## config.mk

```make
export PLATFORM = ihp-sg13g2
export DESIGN_NAME = alu_sequencer
export DESIGN_NICKNAME = d
export VERILOG_FILES = /design/src/rtl/alu_sequencer.sv
export SDC_FILE = /design/constraint.sdc
export NUM_CORES = 1
export LEC_CHECK = 0
export ABC_CLOCK_PERIOD_IN_PS = 1300
export BUFFER_PORTS_ARGS = -buffer_cell sg13g2_buf_2
export CAP_MARGIN = 20
export CELL_PAD_IN_SITES_DETAIL_PLACEMENT = 1
export CELL_PAD_IN_SITES_GLOBAL_PLACEMENT = 2
export CORE_MARGIN = 20
export CORE_UTILIZATION = 43
export CTS_BUF_LIST = sg13g2_buf_2 sg13g2_buf_4 sg13g2_buf_8
export DETAILED_ROUTE_END_ITERATION = 8
export HOLD_SLACK_MARGIN = 0.1
export PLACE_DENSITY_LB_ADDON = 0.1
export SYNTH_ARGS = -nofsm -noshare
export SYNTH_HDL_FRONTEND = slang
export SYNTH_SLANG_ARGS = --single-unit
```

## constraint.sdc

```tcl
create_clock -name clk -period 1.3 [get_ports clk]
set_input_delay 0.065 -clock clk [delete_from_list [all_inputs] [get_ports clk]]
set_output_delay 0.065 -clock clk [all_outputs]
set_load 0.005 [all_outputs]
```

## src/rtl/alu_sequencer.sv

```systemverilog
// alu_sequencer
//   Issue stage in front of a fixed-latency ALU. Accepts one instruction at a
//   time over valid/ready. Operands come from an internal 8x8 register file.
//   The ALU inputs are driven and held, the result is captured after ALU_LAT
//   edges, and it is written back to the destination register.
//
//   Optional feature macro: ALU_SEQ_ZERO_REG_EN
//     When defined, R0 reads as zero. Writes to address 0 are dropped, both
//     writeback and external writes.
//
// Parameters
//   ALU_LAT      ALU input-to-output latency in clock edges (1..7)
// Ports
//   clk, rst_n   clock, asynchronous active-low reset
//   instr_valid  instruction offered
//   instr_ready  sequencer can accept (IDLE and out of reset)
//   instr[16:0]  {word[7:0], rd[2:0], rs1[2:0], rs2[2:0]}
//   ext_we/ext_addr/ext_data  external register-file write (any state)
//   alu_word/alu_in1/alu_in2  control word and operands driven to the ALU
//   alu_out      ALU result
//   result       last captured ALU result
//   result_valid one-cycle pulse after the capture edge
//   busy         state != IDLE
module alu_sequencer #(
    parameter int ALU_LAT = 1
) (
    input  logic        clk,
    input  logic        rst_n,
    input  logic        instr_valid,
    output logic        instr_ready,
    input  logic [16:0] instr,
    input  logic        ext_we,
    input  logic [2:0]  ext_addr,
    input  logic [7:0]  ext_data,
    output logic [7:0]  alu_word,
    output logic [7:0]  alu_in1,
    output logic [7:0]  alu_in2,
    input  logic [7:0]  alu_out,
    output logic [7:0]  result,
    output logic        result_valid,
    output logic        busy
);

    typedef enum logic [1:0] {IDLE, WAIT, CAPTURE} state_t;

    localparam logic [2:0] LAT = 3'(ALU_LAT);

    state_t      state, state_nx;
    logic [2:0]  cnt;
    logic [2:0]  rd_q;
    logic [7:0]  rf [8];
    logic [7:0]  rs1_val, rs2_val;
    logic        accept, wb, wb_en, ext_en;

    assign accept = (state == IDLE) && instr_valid;
    assign wb     = (state == CAPTURE);

    // ready depends on rst_n directly so it reads 0 while reset is held
    assign instr_ready = rst_n && (state == IDLE);
    assign busy        = (state != IDLE);

`ifdef ALU_SEQ_ZERO_REG_EN
    assign rs1_val = (instr[5:3] == 3'd0) ? 8'h00 : rf[instr[5:3]];
    assign rs2_val = (instr[2:0] == 3'd0) ? 8'h00 : rf[instr[2:0]];
    assign wb_en   = wb && (rd_q != 3'd0);
    assign ext_en  = ext_we && (ext_addr != 3'd0) && !(wb && (ext_addr == rd_q));
`else
    assign rs1_val = rf[instr[5:3]];
    assign rs2_val = rf[instr[2:0]];
    assign wb_en   = wb;
    // writeback wins over an external write to the same register
    assign ext_en  = ext_we && !(wb && (ext_addr == rd_q));
`endif

    always_comb begin
        state_nx = state;
        case (state)
            IDLE:    if (instr_valid) state_nx = WAIT;
            // cnt == 1 means this edge takes it to zero
            WAIT:    if (cnt == 3'd1) state_nx = CAPTURE;
            CAPTURE: state_nx = IDLE;
            default: state_nx = IDLE;
        endcase
    end

    always_ff @(posedge clk or negedge rst_n) begin
        if (!rst_n) begin
            state        <= IDLE;
            cnt          <= '0;
            rd_q         <= '0;
            alu_word     <= '0;
            alu_in1      <= '0;
            alu_in2      <= '0;
            result       <= '0;
            result_valid <= 1'b0;
        end else begin
            state        <= state_nx;
            result_valid <= wb;
            if (accept) begin
                rd_q     <= instr[8:6];
                alu_word <= instr[16:9];
                alu_in1  <= rs1_val;
                alu_in2  <= rs2_val;
                cnt      <= LAT;
            end else if (state == WAIT) begin
                cnt <= cnt - 3'd1;
            end
            if (wb) result <= alu_out;
        end
    end

    always_ff @(posedge clk or negedge rst_n) begin
        if (!rst_n) begin
            for (int i = 0; i < 8; i++) rf[i] <= '0;
        end else begin
            if (ext_en) rf[ext_addr] <= ext_data;
            if (wb_en)  rf[rd_q]     <= alu_out;
        end
    end

endmodule
```

# ---- After elaboration in Yosys (flattened, before gate mapping)
# Cells that the tools add are included.
dict set report classes {
  add_sub_neg 1
  multipliers 0
  n_div 0
  order_cmp 6
  n_eq_ne 6
  n_shift 0
  n_mux 19
  bitwise 4
  reduce_logical 11
}
# cell n
set ops {}
lappend ops {{$bwmux 64} 2}
lappend ops {{$mux 64} 2}
lappend ops {{$bmux 8 s3} 2}
lappend ops {{$demux 8 s3} 2}
lappend ops {{$mux 8} 6}
lappend ops {{$ge 4x4->1 const B} 4}
lappend ops {{$not 3->4} 4}
lappend ops {{$lt 4x1->1 const B} 2}
lappend ops {{$logic_and 1x1->1} 6}
lappend ops {{$mux 3} 2}
lappend ops {{$mux 2} 2}
lappend ops {{$ne 2x2->1 const B} 2}
lappend ops {{$pmux 2 s2} 1}
lappend ops {{$reduce_bool 2->1} 2}
lappend ops {{$eq 3x1->1 const B} 1}
lappend ops {{$eq 3x3->1} 1}
lappend ops {{$sub 3x1->3 const B} 1}
lappend ops {{$eq 2x1->1 const B} 1}
lappend ops {{$eq 2x2->1 const B} 1}
lappend ops {{$logic_not 2->1} 1}
lappend ops {{$reduce_and 2->1} 1}
lappend ops {{$logic_not 1->1} 1}
dict set report totals {
  register_bits 105
  latchBits 0
  mem_bits_rw 0
  romBits 0
  memories 0
}

# ---- Longest topological paths before layout
# Gate-level depths: netlist (run 1).
dict set report logic_depth {
  depth_word 9
  ltp_mapped 7
}

# ---- Worst setup path after synthesis (run 1)
# Ideal clock, no wire load.
dict set report synth_timing {
  path_kind {register -> register}
  startpoint {reg state[0]}
  endpoint {reg rf[16] in the netlist's numbering}
  setup_time_ps 123
  arrival_ps 830
  setup_slack_ps 347
  stages_incl_launch_ff 7
  path_buffers 1
  period_less_slack_ps 953
  cell_sequence {dfrbpq_1 nand2b_2 inv_4 nand2_2 nor2_1 buf_8 mux2_2}
}
dict set report synth_via {
  elab_chain_cells 7
}
# element line
set synth_lines {}
lappend synth_lines {{start, declared} 48} ;# state_t state, state_nx;
lappend synth_lines {{start signal, assigned} 97} ;# state <= state_nx;
lappend synth_lines {{$eq 2x2->1 *} 56} ;# assign wb = (state == CAPTURE);
lappend synth_lines {{via wb} 53} ;# logic accept, wb, wb_en, ext_en;
lappend synth_lines {{$logic_and 1x1->1} 72} ;# assign ext_en = ext_we && !(wb && (ext_addr == rd_q));
lappend synth_lines {{$logic_not 1->1} 72}
lappend synth_lines {{$logic_and 1x1->1} 72}
lappend synth_lines {{$mux 64} 116} ;# if (ext_en) rf[ext_addr] <= ext_data;
lappend synth_lines {{$bwmux 64} 117} ;# if (wb_en) rf[rd_q] <= alu_out;
lappend synth_lines {{$mux 64 *} 117}
lappend synth_lines {{end signal, assigned by index} 116}
lappend synth_lines {{end signal, assigned by index} 117}
lappend synth_lines {{end, declared} 51} ;# logic [7:0] rf [8];
# Mark *: on every way through the listed nets, which the timed path passes. The rest lies on a longest branch.
# A chain may end at the register's enable or synchronous reset.

# ---- Worst setup path after layout (run 1)
dict set report layout_timing {
  startpoint {reg state[0]}
  endpoint {reg rf[57] in the netlist's numbering}
}
dict set report layout_via {
  elab_chain_cells 7
}
# element line
set layout_lines {}
lappend layout_lines {{$eq 2x2->1 *} 56}
lappend layout_lines {{$logic_and 1x1->1} 72}
lappend layout_lines {{$logic_not 1->1} 72}
lappend layout_lines {{$logic_and 1x1->1} 72}
lappend layout_lines {{$mux 64} 116}
lappend layout_lines {{$bwmux 64} 117}
lappend layout_lines {{$mux 64 *} 117}
# Every way passes the cells marked *; elsewhere a longest branch is shown, timed or not.

==> results of run 1 <==
[power by group]
group	internal, mW	switching, mW
Sequential	6.55	0.765
Combinational	2.32	1.33
Clock	0.970	0.804
Total	9.84	2.89
[flip-flops by register name (all words and copies together) (netlist names)]
| signal | flops |
|---|---|
| rf | 64 |
| alu_in1 | 8 |
| alu_in2 | 8 |
| alu_word | 8 |
| result | 8 |
| cnt | 3 |
| rd_q | 3 |
| state | 2 |
| result_valid | 1 |
[routing by layer]
metal / GRT usage, % / vias to the layer above / part of all wire (%)
Metal5: 0 / - / 0
Metal4: 0 / 0 / 1.3
Metal3: 13.5 / 51 / 45
Metal2: 20.6 / 2029 / 53
Metal1: - / 2252 / -
[critical path: stages (launching register included)]
cell	delay (ns)
dfrbpq_1	0.22
nand2b_2	0.23
nor4_1	0.17
buf_2	0.24
mux2_1	0.20
[placed cells by master, fill, tap and decap left out]
cell,Yosys,layout
a21o_1,1,1
a21oi_1,1,1
a22oi_1,2,2
and2_1,1,1
and3_1,1,1
buf_1,5,57
buf_2,15,86
buf_4,28,7
buf_8,9,21
dfrbpq_1,105,105
dlygate4sd3_1,0,20
inv_1,7,14
inv_4,1,1
mux2_1,132,132
mux2_2,16,16
mux4_1,16,16
nand2_1,21,21
nand2_2,1,1
nand2b_1,67,67
nand2b_2,1,1
nand3_1,2,2
nand4_1,1,1
nor2_1,7,7
nor2b_2,1,1
nor3_1,5,5
nor3_2,3,3
nor4_1,2,2
o21ai_1,81,81
or2_1,1,1
[layout make-up]
class,count,share of cell area [%]
sequential,105,41.2
multi-input combinational,363,41.1
timing repair buffer,174,13.8
clock buffer,17,3.21
inverter,8,0.393
clock inverter,7,0.305
[through the flow]
step	instances	utilization (%)	TNS [ns]	cell area, um^2
finish	674	50.2	0	12500
detailed placement	630	47.1	-0.00336	11700
global placement	629	47.1	0	11700
floorplan	533	-	0	11100
global route	674	50.2	0	12500
CTS	674	50.2	0	12500
[kinds of logic (layout without fill, tap and decap cells)]
| logic type | after synthesis | count (layout) | share of synthesized area, % |
|---|---|---|---|
| AO/OA/AOI/OAI | 85 | 85 | 7.00 |
| buffers and inverters | 65 | 206 | 7.56 |
| flip-flops | 105 | 105 | 46.3 |
| multiplexers | 164 | 164 | 29.9 |
| AND/OR/NAND/NOR | 114 | 114 | 9.23 |
[worst paths after layout]
kind	endpoint	slack, ns
worst max register to register	rf[57]	0.13
worst min-delay path	alu_in2[3]	0.15
worst min register to register	alu_in1[1]	0.28
worst max-delay path	rf[57]	0.13
max in group asynchronous	rf[45]	0.39
min in group asynchronous	result[1]	0.46
[repair_timing]
item,in CTS,in global routing
hold buffers,20,0
hold endpoints to repair,22,0
setup buffers,0,0
resized for setup,0,0
==> impl_results.md, run 1 <==
- Max Slew Vio Count: 0
- Via density per instance: 6.43
- Initial antenna violation count: 0
- Initial Util: approximately 45%
- RSZ-0062 raised after global routing: false
- FMAX: 0.853 GHz
- Post-synthesis register bit count: between 100 and 150
- Post-route ant nets: 0
- Routability cong.: 0.500
- Global route overflow: 0
- Cell area power density: 1020 mW/mm^2
- Number of I/O pins: 75
- FF-to-FF Start: state[0]
- P_leak: 803 nW
- Via Count: 4332
- Fillcell total: 1562
- Post-Synthesis Cells: between 500 and 600
- Clock Latency Late Sink: 0.25 ns
- Root buf cell: buf_8
- Die Height: 201 um
- Antenna diode count: 0
- Post-synthesis sequential area ratio: 46.3%
- Die width: 201 um
- Tcrit/Tclk final: between 90% and 100%
- Post-synth top area share: around 46%
- Relative max-transition margin: 74.7%
- Most frequent cell after synthesis: mux2_1
- Clock sink count: 105
- Final Hold Fails: 0
- Pre-antenna DRT Iters: 4
- Setup WS pre-CTS: -0.00336 ns
- Worst Clk Skew: about 0.013 ns
- Failing checks: fanout limit
- DRC Markers: 0
- Worst hold stages: 4
- Synth Cell Area: between 0.01 and 0.015 mm^2
- Wire per inst: 36.2 um
- Post-synth top cells: mux2_1, dfrbpq_1, o21ai_1
- WS Path Type: flip-flop to flip-flop
- Max-cap viol count: 0
- Clk slew on worst S/H paths: ~0.030 ns
- Cell count of the worst reg-to-reg path: 4
- Worst slew pin tran: roughly 0.64 ns
- Min-delay src: instr_valid
- Max-fanout violation count: 1
- Area Overhead vs Synth: 12.3%
- Share of cells above drive strength 1: 20.3%
- Vias in the first global route: 4777
- WL Metal2: between 10000 and 15000 um
- Fin crit period: between 1 and 1.5 ns
- Status: complete, but fails checks
- Worst hold slack: 0.150 ns
- Hold WC Path Type: input pin to flip-flop
- Rows: 41
- Worst EP required: ~1.4 ns
- Core Box Area: 0.0248 mm^2
- Yosys cell types: 28
- Count of warnings emitted by yosys: 1
- Multi-input gate area: 0.00513 mm^2
- Total power: 12.7 mW
- IO buf count: 74
- Die ar.: 0.0403 mm^2
- Tapcells: 0
- Metal3 wire length: 11100 um
- Clock buffer count from CTS: 17
- Post-synth top area cell: dfrbpq_1
- H-tree depth: 4
- CTS tree: done
- # setup viols final: 0
- Total Wirelength: 24400 um
- Post-DP HPWL: about 18000 um
- Starting DRC count in detailed routing: 282
- Nets@finish: ~700
- Post-synthesis average cell area: 20.8 um^2
- First-pass GRT wire length: 36300 um
- FF+latch area: 0.00514 mm^2
- Synthesized Nets: 573
- Synth top area cells: dfrbpq_1, mux2_1, o21ai_1, mux4_1, nand2b_1
- Routed wl Metal4: just over 300 um
- Type of origin of the critical path: flip-flop
- Worst Setup SP: state[0]
- Arr. time, crit path: 1.29 ns
- Largest net degree at the start of global routing: 17
- Most used flip-flop cell after synthesis: dfrbpq_1
- CP Capture Type: flip-flop
- Worst-case clock buffer depth: 2
- Total track usage: 8.32%
- CP max FO: 8
- Final WS setup: 0.128 ns
- Worst ir drop on vdd: 10.9 mV
Power figures use the tool's default switching activity.
==> inputs of run 2 (changes only) <==
- PLACE_DENSITY_LB_ADDON: 0.1 -> 0.08
==> impl_results.md, run 2 (synthesized netlist as in run 1, its figures left out) <==
- Status: complete, but fails checks
- Failing checks: fanout limit
- Cell Count Post-Placement: 629 (-0.16%)
- Antenna diode count: 0 (unchanged)
- Max-fanout violation count: 1 (unchanged)
- Worst-case clock buffer depth: 2 (unchanged)
- Cell area power density: 1020 mW/mm^2 (+0.11%)
- CP delay by family, top: simple AND/OR/NAND/NOR gates
- Worst hold slack: 0.127 ns (-0.0228 ns)
- Die width: 201 um (unchanged)
- Buf/Inv on CP: 1 (unchanged)
- Share of cells above drive strength 1: 21.0% (+0.66 points)
- Layout Utilization: 50.2% (about the same)
- Area Overhead vs Synth: 12.2% (about the same)
- Worst ir drop on vdd: 11.9 mV (+8.8%)
- Die ar.: 0.0403 mm^2 (unchanged)
- FMAX: 0.849 GHz (-0.52%)
- RSZ-0062 raised after global routing: false
- Worst EP required: 1.42 ns (about the same)
- Metal3 wire length: 11000 um (-0.27%)
- H-tree depth: 4 (unchanged)
- Wire per inst: 36.4 um (+0.52%)
- Total track usage: 8.32% (about the same)
- Worst path cell trace: nand2b_2 > nor4_1 > buf_2 > mux2_1
- IO buf count: 74 (unchanged)
- Max Slew Vio Count: 0 (unchanged)
- Most flop-heavy register: rf
- Pre-antenna DRT Iters: 4 (unchanged)
- Max reg flops: 64 (unchanged)
- Fin crit period: 1.18 ns (+0.00612 ns)
- Slowest cell on crit path: nand2b_2
- Total Wirelength: 24400 um (+0.23%)
- Clock Latency Late Sink: 0.24 ns (about the same)
- P_leak: 810 nW (+0.93%)
- Clock sink count: 105 (unchanged)
- Vias in the first global route: 4832 (+1.2%)
- FF-to-FF Start: state[0]
- Fin Setup TNS: 0 ns (unchanged)
- Commonest cells after routing, fill and taps aside: mux2_1, dfrbpq_1, buf_2
- Hold buffers post-CTS: 19 (-5.0%)
- Initial antenna violation count: 0 (unchanged)
- Routed wl Metal4: 254 um (-18%)
- CP max FO: 8 (unchanged)
- Nets@finish: 707 (-0.28%)
- Postcts setup bufs: 0 (unchanged)
- Post-DP HPWL: 17600 um (-1.4%)
- # setup viols final: 0 (unchanged)
- Largest net degree at the start of global routing: 17 (unchanged)
- Number of I/O pins: 75 (unchanged)
- DRC Markers: 0 (unchanged)
- CP peak stage delay: 0.24 ns (about the same)
- Post-route ant nets: 0 (unchanged)
- CP Capture Type: flip-flop
- Tcrit/Tclk final: 90.7% (+0.47 points)
- Type of origin of the critical path: flip-flop
- Final Hold Fails: 0 (unchanged)
- Worst slew pin tran: 0.935 ns (+0.300 ns)
- Relative max-transition margin: 62.7% (-12 points)
- Via density per instance: 6.55 (+1.9%)
- Clk slew on worst S/H paths: 0.03 ns (about the same)
- Root buf cell: buf_8
- Starting DRC count in detailed routing: 197 (-30%)
- WS Path Type: flip-flop to flip-flop
- Leading cell type in the layout, fill and taps excluded: mux2_1
- Post-CTS sizing: 0 (unchanged)
- Final Non-Filler Cells: 672 (-0.30%)
- Via Count: 4403 (+1.6%)
- Global route overflow: 0 (unchanged)
- Die Height: 201 um (unchanged)
- Max-cap viol count: 0 (unchanged)
- Rows: 41 (unchanged)
- Top sig layer: Metal4
- Clock buffer count from CTS: 17 (unchanged)
- Core Box Area: 0.0248 mm^2 (unchanged)
- First-pass GRT wire length: 36600 um (+0.97%)
- Arr. time, crit path: 1.30 ns (about the same)
- Routability cong.: 0.493 (-1.4%)
- Worst Setup SP: state[0]
- Worst Clk Skew: 0.00468 ns (-0.00870 ns)
- Initial Util: 44.7% (unchanged)
- Tapcells: 0 (unchanged)
- Hold WC Path Type: input pin to async pin
- WL Metal2: 13200 um (+1.1%)
- CTS tree: done
run 2: cell count changes in the layout (fill, tap and decap cells not counted):
| cell | delta |
|---|---|
| buf_1 | -5 |
| buf_2 | +5 |
| buf_4 | -3 |
| buf_8 | +2 |
| dlygate4sd3_1 | -1 |
run 2: area by class of cell:
cell class / count / area (um^2)
clock buffers: 17 / 401
clock inverters: 7 / 38.1
fillers: 1551 / 12400
inverters: 8 / 49.0
multi-input cells: 363 / 5130
flip-flops and latches: 105 / 5140
repair buffers: 172 / 1710
run 2: layer usage:
layer | vias up | global-route usage [%]
Metal1 | 2244 | -
Metal2 | 2115 | 20.7
Metal3 | 44 | 13.4
Metal4 | 0 | 0
Metal5 | - | 0
run 2: power by group:
| part | switching (mW) | internal (mW) | total (mW) |
|---|---|---|---|
| Clock | 0.803 | 0.970 | 1.77 |
| Sequential | 0.763 | 6.55 | 7.31 |
| Combinational | 1.34 | 2.32 | 3.66 |
| Total | 2.91 | 9.84 | 12.7 |
run 2: final timing paths:
kind,depth (start not counted),endpoint,slack (ns)
max,4,rf[61],0.12
min,1,rf[57],0.13
max reg2reg,4,rf[61],0.12
min reg2reg,2,alu_in2[7],0.28
max in group asynchronous,3,alu_in1[7],0.71
min in group clk,3,state[0],0.14
run 2: metrics by stage:
stage          total power, mW  setup WS, ns  instance area (um^2)
2_1_floorplan             9.85         0.347                 11100
3_3_place_gp              10.8        -0.107                 11700
3_5_place_dp              11.0        -0.121                 11700
4_1_cts                   12.8         0.105                 12500
5_1_grt                   13.4        0.0493                 12500
6_report                  12.7         0.121                 12500
